**src/rtl/sched_pkg.sv**
```systemverilog
// Shared types and helpers for the daily activity sequencer.
// Phase encodings double as the status code driven to the datapath.
package sched_pkg;

    typedef enum logic [1:0] {
        SLEEP   = 2'b00,
        CLASS   = 2'b01,
        STUDY   = 2'b10,
        MEETING = 2'b11
    } phase_e;

    localparam int DWELL_RST = 1;

    function automatic phase_e next_phase(phase_e p);
        phase_e n;
        case (p)
            SLEEP:   n = CLASS;
            CLASS:   n = STUDY;
            STUDY:   n = MEETING;
            default: n = SLEEP;
        endcase
        return n;
    endfunction

endpackage

```
**src/rtl/day_scheduler_if.sv**
```systemverilog
// Control/status bundle between the scheduler and its host.
// master drives schedule controls; slave is the scheduler itself.
interface day_scheduler_if #(
    parameter int CNT_W = 8,
    parameter int DAY_W = 8
) ();
    logic             hold;
    logic             cfg_we;
    logic [1:0]       cfg_sel;
    logic [CNT_W-1:0] cfg_data;
    logic             mtg_req;
    logic             mtg_ack;
    logic [1:0]       status;
    logic             home;
    logic [DAY_W-1:0] day_cnt;

    modport master (
        output hold, cfg_we, cfg_sel, cfg_data, mtg_req,
        input  mtg_ack, status, home, day_cnt
    );

    modport slave (
        input  hold, cfg_we, cfg_sel, cfg_data, mtg_req,
        output mtg_ack, status, home, day_cnt
    );
endinterface

```
**src/rtl/dwell_timer.sv**
```systemverilog
// Phase dwell counter with clear/enable and terminal compare.
// A zero limit behaves as a one-cycle dwell.
module dwell_timer #(
    parameter int CNT_W = 8
) (
    input  logic             clk,
    input  logic             rst,
    input  logic             clr_i,
    input  logic             en_i,
    input  logic [CNT_W-1:0] limit_i,
    output logic             done_o
);
    logic [CNT_W-1:0] cnt_q;
    logic [CNT_W-1:0] cnt_d;
    logic [CNT_W-1:0] eff;

    assign eff    = (limit_i == '0) ? CNT_W'(1) : limit_i;
    // >= so that a dwell shrunk below the elapsed time ends at once
    assign done_o = (cnt_q >= eff - CNT_W'(1));

    always_comb begin
        cnt_d = cnt_q;
        if (clr_i)
            cnt_d = '0;
        else if (en_i)
            cnt_d = cnt_q + CNT_W'(1);
    end

    always_ff @(posedge clk) begin
        if (rst)
            cnt_q <= '0;
        else
            cnt_q <= cnt_d;
    end
endmodule

```
**src/rtl/day_scheduler.sv**
```systemverilog
// Four-phase daily sequencer with meeting preemption and hold.
// All outputs come straight from flops.
module day_scheduler
    import sched_pkg::*;
#(
    parameter int CNT_W = 8,
    parameter int DAY_W = 8
) (
    input logic           clk,
    input logic           rst,
    day_scheduler_if.slave bus
);
    phase_e           phase_q, phase_d;
    logic [DAY_W-1:0] day_q, day_d;
    logic             ack_q, ack_d;
    logic             home_q;
    logic [CNT_W-1:0] dwell_q [4];
    logic             clr, en, done;

    dwell_timer #(.CNT_W(CNT_W)) u_timer (
        .clk     (clk),
        .rst     (rst),
        .clr_i   (clr),
        .en_i    (en),
        .limit_i (dwell_q[phase_q]),
        .done_o  (done)
    );

    // Preemption outranks timeout; both share the ack rule
    always_comb begin
        phase_d = phase_q;
        day_d   = day_q;
        ack_d   = 1'b0;
        clr     = 1'b0;
        en      = 1'b0;
        if (!bus.hold) begin
            en = 1'b1;
            if (phase_q == STUDY && bus.mtg_req) begin
                phase_d = MEETING;
                clr     = 1'b1;
                ack_d   = 1'b1;
            end else if (done) begin
                phase_d = next_phase(phase_q);
                clr     = 1'b1;
                if (phase_q == MEETING)
                    day_d = day_q + DAY_W'(1);
            end
        end
    end

    always_ff @(posedge clk) begin
        if (rst) begin
            phase_q <= SLEEP;
            day_q   <= '0;
            ack_q   <= 1'b0;
            home_q  <= 1'b1;
        end else begin
            phase_q <= phase_d;
            day_q   <= day_d;
            ack_q   <= ack_d;
            home_q  <= (phase_d == SLEEP);
        end
    end

    always_ff @(posedge clk) begin
        if (rst) begin
            for (int i = 0; i < 4; i++)
                dwell_q[i] <= CNT_W'(DWELL_RST);
        end else if (bus.cfg_we) begin
            dwell_q[bus.cfg_sel] <= bus.cfg_data;
        end
    end

    assign bus.status  = phase_q;
    assign bus.home    = home_q;
    assign bus.mtg_ack = ack_q;
    assign bus.day_cnt = day_q;
endmodule

```
**src/flat_wrapper.sv**
```systemverilog
// flat-port wrapper written by rule: the top's interface ports become plain ports
module day_scheduler_flat import sched_pkg::*;
#(
    parameter int CNT_W = 8,
    parameter int DAY_W = 8
)
  (clk, rst, bus_hold, bus_cfg_we, bus_cfg_sel, bus_cfg_data, bus_mtg_req, bus_mtg_ack, bus_status, bus_home, bus_day_cnt);
  day_scheduler_if #(.CNT_W(CNT_W), .DAY_W(DAY_W)) bus_i ();
  input logic clk;
  input logic rst;
  input wire logic [$bits(bus_i.hold)-1:0] bus_hold;
  input wire logic [$bits(bus_i.cfg_we)-1:0] bus_cfg_we;
  input wire logic [$bits(bus_i.cfg_sel)-1:0] bus_cfg_sel;
  input wire logic [$bits(bus_i.cfg_data)-1:0] bus_cfg_data;
  input wire logic [$bits(bus_i.mtg_req)-1:0] bus_mtg_req;
  output wire logic [$bits(bus_i.mtg_ack)-1:0] bus_mtg_ack;
  output wire logic [$bits(bus_i.status)-1:0] bus_status;
  output wire logic [$bits(bus_i.home)-1:0] bus_home;
  output wire logic [$bits(bus_i.day_cnt)-1:0] bus_day_cnt;
  assign bus_i.hold = bus_hold;
  assign bus_i.cfg_we = bus_cfg_we;
  assign bus_i.cfg_sel = bus_cfg_sel;
  assign bus_i.cfg_data = bus_cfg_data;
  assign bus_i.mtg_req = bus_mtg_req;
  assign bus_mtg_ack = bus_i.mtg_ack;
  assign bus_status = bus_i.status;
  assign bus_home = bus_i.home;
  assign bus_day_cnt = bus_i.day_cnt;
  day_scheduler #(.CNT_W(CNT_W), .DAY_W(DAY_W)) u_core (.clk(clk), .rst(rst), .bus(bus_i));
endmodule
```
**config.mk**
```make
export PLATFORM = ihp-sg13g2
export DESIGN_NAME = day_scheduler_flat
export DESIGN_NICKNAME = d
export VERILOG_FILES = /design/src/rtl/sched_pkg.sv /design/src/rtl/day_scheduler_if.sv /design/src/rtl/dwell_timer.sv /design/src/rtl/day_scheduler.sv /design/src/flat_wrapper.sv
export SDC_FILE = /design/constraint.sdc
export NUM_CORES = 1
export LEC_CHECK = 0
export BUFFER_PORTS_ARGS = -buffer_cell sg13g2_buf_2
export CAP_MARGIN = 20
export CORE_ASPECT_RATIO = 0.6
export CORE_MARGIN = 20
export CORE_UTILIZATION = 46
export CTS_BUF_LIST = sg13g2_buf_16
export CTS_CLUSTER_DIAMETER = 80
export DETAILED_ROUTE_END_ITERATION = 10
export PLACE_DENSITY_LB_ADDON = 0.08
export SLEW_MARGIN = 30
export SYNTH_ARGS = -nofsm -noshare
export SYNTH_HDL_FRONTEND = slang
export SYNTH_SLANG_ARGS = --single-unit
```
**constraint.sdc**
```tcl
create_clock -name clk -period 2.3 [get_ports clk]
set_clock_uncertainty 0.15 [all_clocks]
set_input_delay 0.575 -clock clk [delete_from_list [all_inputs] [get_ports clk]]
set_output_delay 0.575 -clock clk [all_outputs]
set_load 0.05 [all_outputs]
```
After elaboration in Yosys (flattened, before gate mapping)
Memories as Yosys holds them, arrays and structs flattened. A register that Yosys moved wholly into a read port is not among the register bits.
Cells that the tools add are included.
{"block": "classes", "n_addsub": 3, "n_lt_le_gt_ge": 1, "n_eq_ne": 3, "muxes": 18, "bitwise": 2, "reduce_logical": 8}
{"op": "$add 8x1->8 const B", "n": 2}
{"op": "$mux 8", "n": 2}
{"op": "$mux 1", "n": 10}
{"op": "$mux 2", "n": 5}
{"op": "$ge 8x8->1", "n": 1}
{"op": "$logic_not 8->1", "n": 1}
{"op": "$reduce_or 8->1", "n": 1}
{"op": "$sub 8x1->8 const B", "n": 1}
{"op": "$pmux 2 s3", "n": 1}
{"op": "$eq 2x2->1 const B", "n": 2}
{"op": "$logic_not 2->1", "n": 2}
{"op": "$reduce_and 4->1", "n": 1}
{"op": "$reduce_or 2->1", "n": 2}
{"op": "$eq 2x1->1 const B", "n": 1}
{"op": "$not 1->1", "n": 2}
{"op": "$logic_and 1x1->1", "n": 1}
{"block": "totals", "ff_bits": 20, "ram_bits": 32, "input_bits": 15, "output_inout_bits": 12, "word_cells": 41, "memories": 1}
{"name": "u_core.dwell_q", "words": 4, "width": 8, "read_ports": 1, "rd_clocked_by_memory_dff": 1, "write_ports": 4, "line_no": "day_scheduler.sv:17", "rtl": "logic [CNT_W-1:0] dwell_q [4];"}

Logic depth before layout (Yosys ltp)
Gate-level depths: netlist of the first run.
{"block": "depth", "depth_word": 8, "mapped_depth": 12, "ltp_nobuf": 9}

Hierarchy
A second synthesis of the first run with hierarchy kept.
{"block": "hier_totals", "cells_unflattened": 299, "hier_area_um2": 5230.9}
{"module": "day_scheduler", "instances": 1, "cells_per_inst": 202, "area_per_inst_um2": 3977.2, "seq_area_each_um2": 2155.5}
{"module": "dwell_timer", "instances": 1, "cells_per_inst": 97, "area_per_inst_um2": 1253.8, "seq_area_each_um2": 391.9}

Worst setup path after synthesis of the first run
OpenSTA, ideal clock, no wires.
{"block": "synth_path", "path_type": "flip-flop to flip-flop", "startpoint": "register u_core.phase_q[0] (netlist: u_core.bus.status[0])", "endpoint": "register u_core.day_q[1] (netlist: u_core.bus.day_cnt[1])", "setup_ns": 0.122, "arrival_ns": 2.017, "required_ns": 2.028, "setup_slack_ns": 0.011, "path_stages_with_launch": 13, "path_buffers": 3, "period_less_slack_ns": 2.289, "path_cell_list": "dfrbpq_1 > buf_16 > mux4_1 > or4_1 > buf_2 > nor2_1 > and2_1 > o21ai_1 > a21o_1 > buf_1 > a21oi_1 > and4_1 > mux2_1"}
{"block": "synth_via", "elab_chain_len": 4, "elab_cells_between_ends": 5, "cone_classes": "eq/ne: 2; bitwise: 1; reduce/logical: 2"}
{"item": "start: declaration", "line_no": "day_scheduler.sv:13", "rtl": "phase_e phase_q, phase_d;"}
{"item": "start signal: assignment", "line_no": "day_scheduler.sv:58", "rtl": "phase_q <= phase_d;"}
{"item": "$eq 2x2->1", "line_no": "day_scheduler.sv:38", "rtl": "if (phase_q == STUDY && bus.mtg_req) begin"}
{"item": "$logic_and 1x1->1", "line_no": "day_scheduler.sv:38"}
{"item": "$not 1->1 (no source line)"}
{"item": "$reduce_and 4->1 (no source line) (*)"}
{"item": "end signal: assignment", "line_no": "day_scheduler.sv:59", "rtl": "day_q <= day_d;"}
{"item": "end: declaration", "line_no": "day_scheduler.sv:14", "rtl": "logic [DAY_W-1:0] day_q, day_d;"}
Mark *: on every way between the ends. The rest lies on a longest branch, timed or not.
A chain may end at the register's enable or synchronous reset.

Final worst setup path of the first run
{"block": "layout_path", "startpoint": "register u_core.phase_q[0] (netlist: u_core.bus.status[0])", "endpoint": "register u_core.day_q[7] (netlist: u_core.bus.day_cnt[7])"}
Same word-level chain as after synthesis.

==> results of run 1 <==
==> layout by cell type, fill, tap and decap left out, types with 4 or more instances in the layout <==
cell,n
inv_1,10
buf_2,30
nor3_2,4
mux4_1,8
a21oi_2,4
nand3_1,6
buf_8,4
nand2_1,28
nand4_1,6
dfrbpq_1,51
xnor2_1,4
mux2_1,23
a21oi_1,18
nor3_1,6
and2_1,8
nor2_1,26
o21ai_1,23
buf_16,9
nand2b_1,13
buf_1,28
and4_1,4
tiehi,52
nor2b_1,25
nor4_2,4
==> how the worst min path moves through the flow <==
stage                                               to  slack (ps)  cells past startpoint                               start
finish                  u_core.dwell_q[3][6]$_DFFE_PP_         150                      2      u_core.dwell_q[3][6]$_DFFE_PP_
global route            u_core.dwell_q[3][5]$_DFFE_PP_         170                      2      u_core.dwell_q[3][5]$_DFFE_PP_
CTS                     u_core.dwell_q[3][5]$_DFFE_PP_         150                      2      u_core.dwell_q[3][5]$_DFFE_PP_
detailed placement      u_core.dwell_q[3][5]$_DFFE_PP_         140                      2      u_core.dwell_q[3][5]$_DFFE_PP_
global placement        u_core.dwell_q[3][5]$_DFFE_PP_         140                      2      u_core.dwell_q[3][5]$_DFFE_PP_
floorplan           u_core.dwell_q[0][1]$_SDFFCE_PN0P_         130                      2  u_core.dwell_q[0][1]$_SDFFCE_PN0P_
==> area by class of cell <==
type / instances / area, sq um
Tie cell: 52 / 377
Timing Repair Buffer: 64 / 599
Clock inverter: 4 / 21.8
Multi-Input combinational cell: 235 / 2720
Sequential cell: 52 / 2550
Inverter: 6 / 32.7
Fill cell: 565 / 4450
Clock buffer: 9 / 408
==> sequential cells by signal, indices dropped and copies added, names as in the netlist <==
register,count
u_core.bus.status,2
u_core.bus.day_cnt,8
u_core.bus.home,1
u_core.dwell_q,32
u_core.bus.mtg_ack,1
u_core.u_timer.cnt_q,8
==> power by group <==
group / total, mW / switching [mW] / internal, mW
registers: 1.28 / 0.0149 / 1.26
clock network: 0.846 / 0.272 / 0.574
logic: 0.326 / 0.159 / 0.166
total: 2.45 / 0.446 / 2.00
==> through the flow <==
stage / TNS (ps) / util [%] / area [sq um]
2_1_floorplan: 0 / - / 5860
3_3_place_gp: 0 / 54.6 / 6090
3_5_place_dp: -3.63 / 54.6 / 6090
4_1_cts: 0 / 58.8 / 6560
5_1_grt: -32.7 / 60.1 / 6710
6_report: 0 / 60.1 / 6710
==> per-layer routing <==
| metal | share of wire, % | vias to the layer above | wire length [um] |
|---|---|---|---|
| Metal1 | - | 1306 | - |
| Metal2 | 45 | 1112 | 4380 |
| Metal3 | 53 | 37 | 5160 |
| Metal4 | 2.6 | 0 | 253 |
| Metal5 | 0 | - | 0 |
==> worst max-delay path, cell delays in order (launching register included) <==
cell and delay (ps):
dfrbpq_2 190, buf_8 100, mux4_1 290, or4_1 320, o21ai_1 170, or2_1 120, and4_1 180, o21ai_1 90
buf_8 110, nor4_2 180, mux2_1 200
==> cells by family after synthesis <==
kind of cell	Yosys count
compound gates	52
xor+xnor	7
other cells	1
buf+inv	23
flops	52
simple gates	145
mux	31
==> timing repair <==
| action | in CTS | in global routing |
|---|---|---|
| setup buffers | 2 | 13 |
| hold endpoints to repair | 0 | 0 |
| setup endpoints to repair | 2 | 19 |
| resized for setup | 0 | 11 |
| pin swaps | 1 | 15 |
==> flow_metrics.env, run 1 <==
export IMPL_outcome="complete, no violations"
export IMPL_grt_max_degree=9
export IMPL_synthFlopType="dfrbpq_1"
export IMPL_gr_max_usage_layer="Metal2"
export IMPL_cts_buffers=9
export IMPL_power_leakage_nw=319
export IMPL_clk_latency_ps=160
export IMPL_synth_common_cells="52 x dfrbpq_1, 28 x nand2_1, 26 x nor2_1"
export IMPL_peakVddDrop_uv=7500
export IMPL_drc=0
export IMPL_slew_headroom_pct=84.6
export IMPL_drv_fanout=0
export IMPL_synthToLayoutAreaGrowth_pct=22.3
export IMPL_gr_total_overflow=0
export IMPL_r2r_cells=10
export IMPL_yosysWarnings=1
export IMPL_start_util_pct=49.1
export IMPL_drv_slew=0
export IMPL_postCtsHoldBufs=0
export IMPL_crit_path_start_kind="flop"
export IMPL_hp_class="flop to flop"
export IMPL_cp_max_fo=8
export IMPL_metal3_usage_pct=11.5
export IMPL_synth_compound_area_share_pct=9.13
export IMPL_placedCellCount=396
export IMPL_grt_util_metal4_pct=0
export IMPL_yosysMostFrequentCell="dfrbpq_1"
export IMPL_clock_sinks=52
export IMPL_place_congestion=0.503
export IMPL_crit_required_ps=2190
export IMPL_clk_pin_slew_ps=30
export IMPL_layout_drive_gt1_share_pct=14.2
export IMPL_r2r_end="u_core.bus.day_cnt[7]$_SDFFE_PP0P_"
export IMPL_vias=2455
export IMPL_endpoint="u_core.bus.day_cnt[7]$_SDFFE_PP0P_"
export IMPL_cts_root_buf="buf_16"
export IMPL_wl_per_cell_um=23.2
export IMPL_die_w_um=181
export IMPL_powerDensity_mw_per_mm2=365
export IMPL_netlist_area_sq_mm=0.00549
export IMPL_h_tree_depth=3
export IMPL_synth_top_area_share_pct=46.4
export IMPL_finalNetCount=435
export IMPL_grt_usage_pct=6.06
export IMPL_cts_tree="done"
export IMPL_synth_area_top_cells="dfrbpq_1 46%, mux2_1 7.6%, mux4_1 5.6%, nor2b_1 4.1%, o21ai_1 3.8%"
export IMPL_n_antenna_cell=0
export IMPL_hold_viol_final=0
export IMPL_placementRows=21
export IMPL_clock_path_buffers=2
export IMPL_fin_cells=422
export IMPL_port_buffers=26
export IMPL_syn_mean_instance_area_sq_um=17.6
export IMPL_io_pins=27
export IMPL_seq_area_frac_synth_pct=46.4
export IMPL_core_area_sq_mm=0.0112
export IMPL_fin_crit_ps=2220
export IMPL_dieArea_sq_mm=0.0226
export IMPL_use_metal2_pct=12.8
export IMPL_routed_wl_um=9800
export IMPL_setup_viol=0
export IMPL_synth_comb_area_leader="simple AND/OR/NAND/NOR gates"
export IMPL_via_per_inst=5.82
export IMPL_first_global_vias=2602
export IMPL_antenna_found_initial=0
export IMPL_layout_setup_ws_ps=75.6
export IMPL_critPathLaunch="u_core.bus.status[0]$_SDFF_PP0_"
export IMPL_dp_hpwl_um=7300
export IMPL_drv_cap=0
export IMPL_synthDistinctLibCells=34
export IMPL_netlist_top_cell_by_area="dfrbpq_1"
export IMPL_yosys_area_share_simple_pct=24.7
export IMPL_synth_cells=311
export IMPL_crit_path_end_kind="flop"
export IMPL_reg2reg_from="u_core.bus.status[0]$_SDFF_PP0_"
export IMPL_synth_mux_area_share_pct=13.2
export IMPL_nWellTaps=0
export IMPL_rrSetupSlack_ps=80
export IMPL_crit_type="flop to flop"
export IMPL_die_h_um=125
export IMPL_drt_iter0_drc=87
export IMPL_ant_nets=0
export IMPL_first_pass_iters=4
export IMPL_period_share_pct=96.7
export IMPL_finalPower_mw=2.45
export IMPL_critical_path_arrival_ps=2120
export IMPL_timing_fmax_mhz=450
export IMPL_synth_xor_area_share_pct=1.85
export IMPL_post_place_ws_ps=-3.63
export IMPL_tightest_slew_ps=385
export IMPL_ys_seq_elements=52
export IMPL_grt_pass1_wl_um=15700
export IMPL_timing_hold_ws_ps=148
(Power assumes the default switching activity.)
==> inputs of run 2 (changes only) <==
--- a/config.mk
+++ b/config.mk
@@ -7,7 +7,7 @@
 export LEC_CHECK = 0
 export BUFFER_PORTS_ARGS = -buffer_cell sg13g2_buf_2
 export CAP_MARGIN = 20
-export CORE_ASPECT_RATIO = 0.6
+export CORE_ASPECT_RATIO = 1.2
 export CORE_MARGIN = 20
 export CORE_UTILIZATION = 46
 export CTS_BUF_LIST = sg13g2_buf_16
==> flow_metrics.env, run 2 (synthesized netlist as in run 1, its figures left out) <==
export IMPL_outcome="complete, no violations"
export IMPL_placedCellCount=400
export IMPL_grt_pass1_wl_um=14700
export IMPL_endpoint="u_core.bus.day_cnt[7]$_SDFFE_PP0P_"
export IMPL_netSwitchingFraction_pct=17.8
export IMPL_drv_fanout=0
export IMPL_first_pass_iters=4
export IMPL_drv_cap=0
export IMPL_power_share_sequential_pct=52.7
export IMPL_first_global_vias=2436
export IMPL_grt_max_degree=9
export IMPL_nWellTaps=0
export IMPL_timing_fmax_mhz=453
export IMPL_r2r_end="u_core.bus.day_cnt[7]$_SDFFE_PP0P_"
export IMPL_die_h_um=160
export IMPL_critPathLaunch="u_core.bus.status[0]$_SDFF_PP0_"
export IMPL_place_congestion=0.486
export IMPL_cts_tree="done"
export IMPL_multi_input_area_sq_mm=0.00270
export IMPL_fillers=620
export IMPL_powerDensity_mw_per_mm2=361
export IMPL_finalNetCount=445
export IMPL_period_share_pct=96.0
export IMPL_finalPower_mw=2.42
export IMPL_placementRows=30
export IMPL_setup_viol=0
export IMPL_core_area_sq_mm=0.0113
export IMPL_fin_util_pct=59.6
export IMPL_peakVddDrop_uv=3570
export IMPL_timing_hold_ws_ps=147
export IMPL_io_pins=27
export IMPL_final_setup_tns_ps=0
export IMPL_h_tree_depth=3
export IMPL_seq_area_sq_mm=0.00255
export IMPL_crit_path_start_kind="flop"
export IMPL_critical_path_arrival_ps=2100
export IMPL_p_comb_share_pct=12.7
export IMPL_hold_viol_final=0
export IMPL_drt_iter0_drc=80
export IMPL_fin_crit_ps=2210
export IMPL_crit_type="flop to flop"
export IMPL_cp_max_fo=6
export IMPL_clock_path_buffers=2
export IMPL_final_common_cell="tiehi"
export IMPL_r2r_cells=11
export IMPL_die_w_um=140
export IMPL_drv_slew=0
export IMPL_hp_class="flop to flop"
export IMPL_gr_total_overflow=0
export IMPL_power_leakage_nw=317
export IMPL_switchingPower_uw=431
export IMPL_grt_usage_pct=5.77
export IMPL_layout_drive_gt1_share_pct=13.0
export IMPL_dp_hpwl_um=7110
export IMPL_ant_nets=0
export IMPL_cts_root_buf="buf_16"
export IMPL_largest_reg_flops=32
export IMPL_clk_pin_slew_ps=20
export IMPL_synthToLayoutAreaGrowth_pct=22.3
export IMPL_clk_latency_ps=160
export IMPL_rsz0062_at_grt="yes"
export IMPL_drc=0
export IMPL_start_util_pct=48.7
export IMPL_postCtsHoldBufs=0
export IMPL_reg2reg_from="u_core.bus.status[0]$_SDFF_PP0_"
export IMPL_rrSetupSlack_ps=90
export IMPL_dieArea_sq_mm=0.0223
export IMPL_cts_buffers=9
export IMPL_via_per_inst=5.51
export IMPL_clkPwrFrac_pct=34.6
export IMPL_mostFrequentLayoutCells="52 x tiehi, 50 x dfrbpq_1, 39 x buf_1, 33 x buf_2, 28 x nand2_1"
export IMPL_clock_sinks=52
export IMPL_port_buffers=26
export IMPL_crit_path_end_kind="flop"
export IMPL_routed_wl_um=9120
export IMPL_intPower_mw=1.99
export IMPL_regMostFlops="u_core.dwell_q"
export IMPL_wl_per_cell_um=21.1
export IMPL_vias=2380
export IMPL_n_antenna_cell=0
export IMPL_tightest_slew_ps=301
export IMPL_slew_headroom_pct=88.0
export IMPL_fin_cells=432
export IMPL_crit_required_ps=2190
export IMPL_antenna_found_initial=0
## run 2: changes by cell type in the layout (fill, tap and decap cells not counted), sizes merged
cell,change
buf,+10
## run 2: worst min-delay path by stage
stage | cells after the start | to | from | slack, ps
finish | 2 | u_core.dwell_q[3][3]$_DFFE_PP_ | u_core.dwell_q[3][3]$_DFFE_PP_ | 150
global route | 2 | u_core.dwell_q[0][4]$_SDFFCE_PN0P_ | u_core.dwell_q[0][4]$_SDFFCE_PN0P_ | 170
CTS | 2 | u_core.dwell_q[3][3]$_DFFE_PP_ | u_core.dwell_q[3][3]$_DFFE_PP_ | 150
detailed placement | 2 | u_core.dwell_q[3][3]$_DFFE_PP_ | u_core.dwell_q[3][3]$_DFFE_PP_ | 140
global placement | 2 | u_core.dwell_q[3][3]$_DFFE_PP_ | u_core.dwell_q[3][3]$_DFFE_PP_ | 140
floorplan | 2 | u_core.dwell_q[0][1]$_SDFFCE_PN0P_ | u_core.dwell_q[0][1]$_SDFFCE_PN0P_ | 130
## run 2: worst max-delay path, stage by stage, from the launching register on
cell	delay, ps
dfrbpq_2	190
buf_8	90
mux4_1	290
or4_1	250
buf_1	100
o21ai_1	140
or2_1	120
and4_1	190
o21ai_1	130
buf_1	110
nor4_2	150
mux2_1	190
## run 2: layout make-up
type / count / share of cell area, %
Inverter: 6 / 0.487
Clock inverter: 4 / 0.324
Timing Repair Buffer: 74 / 9.25
Clock buffer: 9 / 6.08
Multi-Input combinational cell: 235 / 40.2
Sequential cell: 52 / 38.0
Tie cell: 52 / 5.62
## run 2: per-stage QoR
step / setup WS, ps / cell area (sq um)
2_1_floorplan: 11.2 / 5860
3_3_place_gp: 81.1 / 6100
3_5_place_dp: 32.1 / 6100
4_1_cts: 22.6 / 6530
5_1_grt: -66.2 / 6710
6_report: 90.9 / 6710
## run 2: power by group through the flow
stage | combinational, mW | clock (mW) | sequential, mW
finish | 0.308 | 0.837 | 1.28
global route | 0.334 | 0.889 | 1.28
CTS | 0.288 | 0.855 | 1.28
detailed placement | 0.287 | 0 | 1.28
global placement | 0.284 | 0 | 1.28
floorplan | 0.233 | 0 | 1.30
## run 2: layer usage
| layer | vias to the layer above | wire length, um | global-route usage, % |
|---|---|---|---|
| Metal1 | 1334 | - | - |
| Metal2 | 1003 | 5180 | 15.3 |
| Metal3 | 43 | 3680 | 8.59 |
| Metal4 | 0 | 266 | 0 |
| Metal5 | - | 0 | 0 |
## run 2: timing repair
item / CTS / global route
setup endpoints to repair: 0 / 19
setup buffers: 0 / 19
gates resized for setup: 0 / 9
==> inputs of run 3 (changes only) <==
--- a/config.mk
+++ b/config.mk
@@ -13,6 +13,7 @@
 export CTS_BUF_LIST = sg13g2_buf_16
 export CTS_CLUSTER_DIAMETER = 80
 export DETAILED_ROUTE_END_ITERATION = 10
+export MAX_ROUTING_LAYER = Metal4
 export PLACE_DENSITY_LB_ADDON = 0.08
 export SLEW_MARGIN = 30
 export SYNTH_ARGS = -nofsm -noshare
==> flow_metrics.env, run 3 (synthesized netlist as in run 1, its figures left out) <==
export IMPL_io_pins=27
export IMPL_clock_path_buffers=2
export IMPL_drv_fanout=0
export IMPL_peakVddDrop_uv=3580
export IMPL_n_antenna_cell=0
export IMPL_finalPower_mw=2.42
export IMPL_synthToLayoutAreaGrowth_pct=22.3
export IMPL_ant_nets=0
export IMPL_power_share_sequential_pct=52.7
export IMPL_h_tree_depth=3
export IMPL_via_per_inst=5.52
export IMPL_crit_path_start_kind="flop"
export IMPL_slowest_delay_ps=280
export IMPL_grt_pass1_wl_um=14800
export IMPL_fin_crit_ps=2200
export IMPL_clk_latency_ps=160
export IMPL_crit_required_ps=2190
export IMPL_antenna_found_initial=0
export IMPL_worstHoldStart="u_core.dwell_q[3][3]$_DFFE_PP_"
export IMPL_vias=2385
export IMPL_dieArea_sq_mm=0.0223
export IMPL_setup_viol=0
export IMPL_first_global_vias=2453
export IMPL_drv_cap=0
export IMPL_powerDensity_mw_per_mm2=361
export IMPL_placementRows=30
export IMPL_first_pass_iters=4
export IMPL_timing_fmax_mhz=454
export IMPL_clock_sinks=52
export IMPL_wl_per_cell_um=21.1
export IMPL_power_leakage_nw=317
export IMPL_clk_pin_slew_ps=20
export IMPL_core_area_sq_mm=0.0113
export IMPL_cp_max_fo=6
export IMPL_finalNetCount=445
export IMPL_rrSetupSlack_ps=100
export IMPL_p_comb_share_pct=12.7
export IMPL_cts_root_buf="buf_16"
export IMPL_gr_total_overflow=0
export IMPL_start_util_pct=48.7
export IMPL_grt_usage_pct=8.03
export IMPL_crit_chain="buf_8 -> mux4_1 -> or4_1 -> buf_1 -> o21ai_1 -> or2_1 -> and4_1 -> o21ai_1 -> buf_1 -> nor4_2 -> mux2_1"
export IMPL_slew_headroom_pct=88.0
export IMPL_largest_reg_flops=32
export IMPL_rsz0062_at_grt="yes"
export IMPL_intPower_mw=1.99
export IMPL_die_h_um=160
export IMPL_reg2reg_from="u_core.bus.status[0]$_SDFF_PP0_"
export IMPL_cts_tree="done"
export IMPL_crit_path_end_kind="flop"
export IMPL_drc=0
export IMPL_netSwitchingFraction_pct=17.8
export IMPL_grt_max_degree=9
export IMPL_hp_class="flop to flop"
export IMPL_place_congestion=0.598
export IMPL_hold_viol_final=0
export IMPL_critPathLaunch="u_core.bus.status[0]$_SDFF_PP0_"
export IMPL_drt_iter0_drc=73
export IMPL_postCtsHoldBufs=0
export IMPL_dp_hpwl_um=7110
export IMPL_cp_slowest_cell="mux4_1"
export IMPL_crit_type="flop to flop"
export IMPL_final_common_cell="tiehi"
export IMPL_nWellTaps=0
export IMPL_clkPwrFrac_pct=34.6
export IMPL_critical_path_arrival_ps=2100
export IMPL_port_buffers=26
export IMPL_regMostFlops="u_core.dwell_q"
export IMPL_drv_slew=0
export IMPL_layout_setup_ws_ps=95.2
export IMPL_period_share_pct=95.9
export IMPL_post_place_ws_ps=32.1
export IMPL_outcome="complete, no violations"
export IMPL_tightest_slew_ps=301
export IMPL_die_w_um=140
export IMPL_layout_drive_gt1_share_pct=13.0
export IMPL_routed_wl_um=9120
export IMPL_mostFrequentLayoutCells="52 x tiehi, 50 x dfrbpq_1, 39 x buf_1, 33 x buf_2, 28 x nand2_1"
export IMPL_cts_buffers=9
export IMPL_switchingPower_uw=431
run 3: cell type report:
cell class | instances | area [sq um]
tie cells | 52 | 377
repair buffers | 74 | 621
clock buffers | 9 | 408
fillers | 620 | 4560
clock inverters | 4 | 21.8
multi-input cells | 235 | 2700
flip-flops and latches | 52 | 2550
inverters | 6 | 32.7
run 3: per-layer routing:
metal | up-vias | wire length [um] | GRT usage [%] | part of all wire (%)
Metal5 | - | 0 | - | 0
Metal2 | 1005 | 5110 | 15.3 | 56
Metal1 | 1333 | - | - | -
Metal3 | 47 | 3710 | 8.59 | 41
Metal4 | 0 | 301 | 0 | 3.3
run 3: power groups by stage:
stage	registers, mW	logic, mW	clock network [mW]
global route	1.28	0.334	0.889
detailed placement	1.28	0.287	0
finish	1.28	0.307	0.838
global placement	1.28	0.284	0
CTS	1.28	0.288	0.855
floorplan	1.30	0.233	0
run 3: worst paths after layout:
path                            cells past startpoint                                  to
worst max-delay path                               11  u_core.bus.day_cnt[7]$_SDFFE_PP0P_
worst max register to register                     11  u_core.bus.day_cnt[7]$_SDFFE_PP0P_
worst min register to register                      2      u_core.dwell_q[3][3]$_DFFE_PP_
worst min-delay path                                2      u_core.dwell_q[3][3]$_DFFE_PP_
run 3: repair_timing:
| action | CTS | global route |
|---|---|---|
| endpoints found under the setup margin | 0 | 19 |
| resized for setup | 0 | 9 |
| setup buffers | 0 | 19 |
run 3: per-stage QoR:
stage               TNS [ps]  utilization, %  cells  instance area, sq um  hold WS (ps)
floorplan                  0               -    362                  5860           127
global placement           0            54.2    400                  6100           138
CTS                        0            58.0    413                  6530           149
global route            -158            59.6    432                  6710           168
finish                     0            59.6    432                  6710           147
detailed placement         0            54.2    400                  6100           142
run 3: critical path: cells and delay by family, from the launching register on:
kind | cells | cell delay, ps
simple gates | 4 | 700
mux | 2 | 470
compound gates | 2 | 290
buf+inv | 3 | 290
flops | 1 | 190
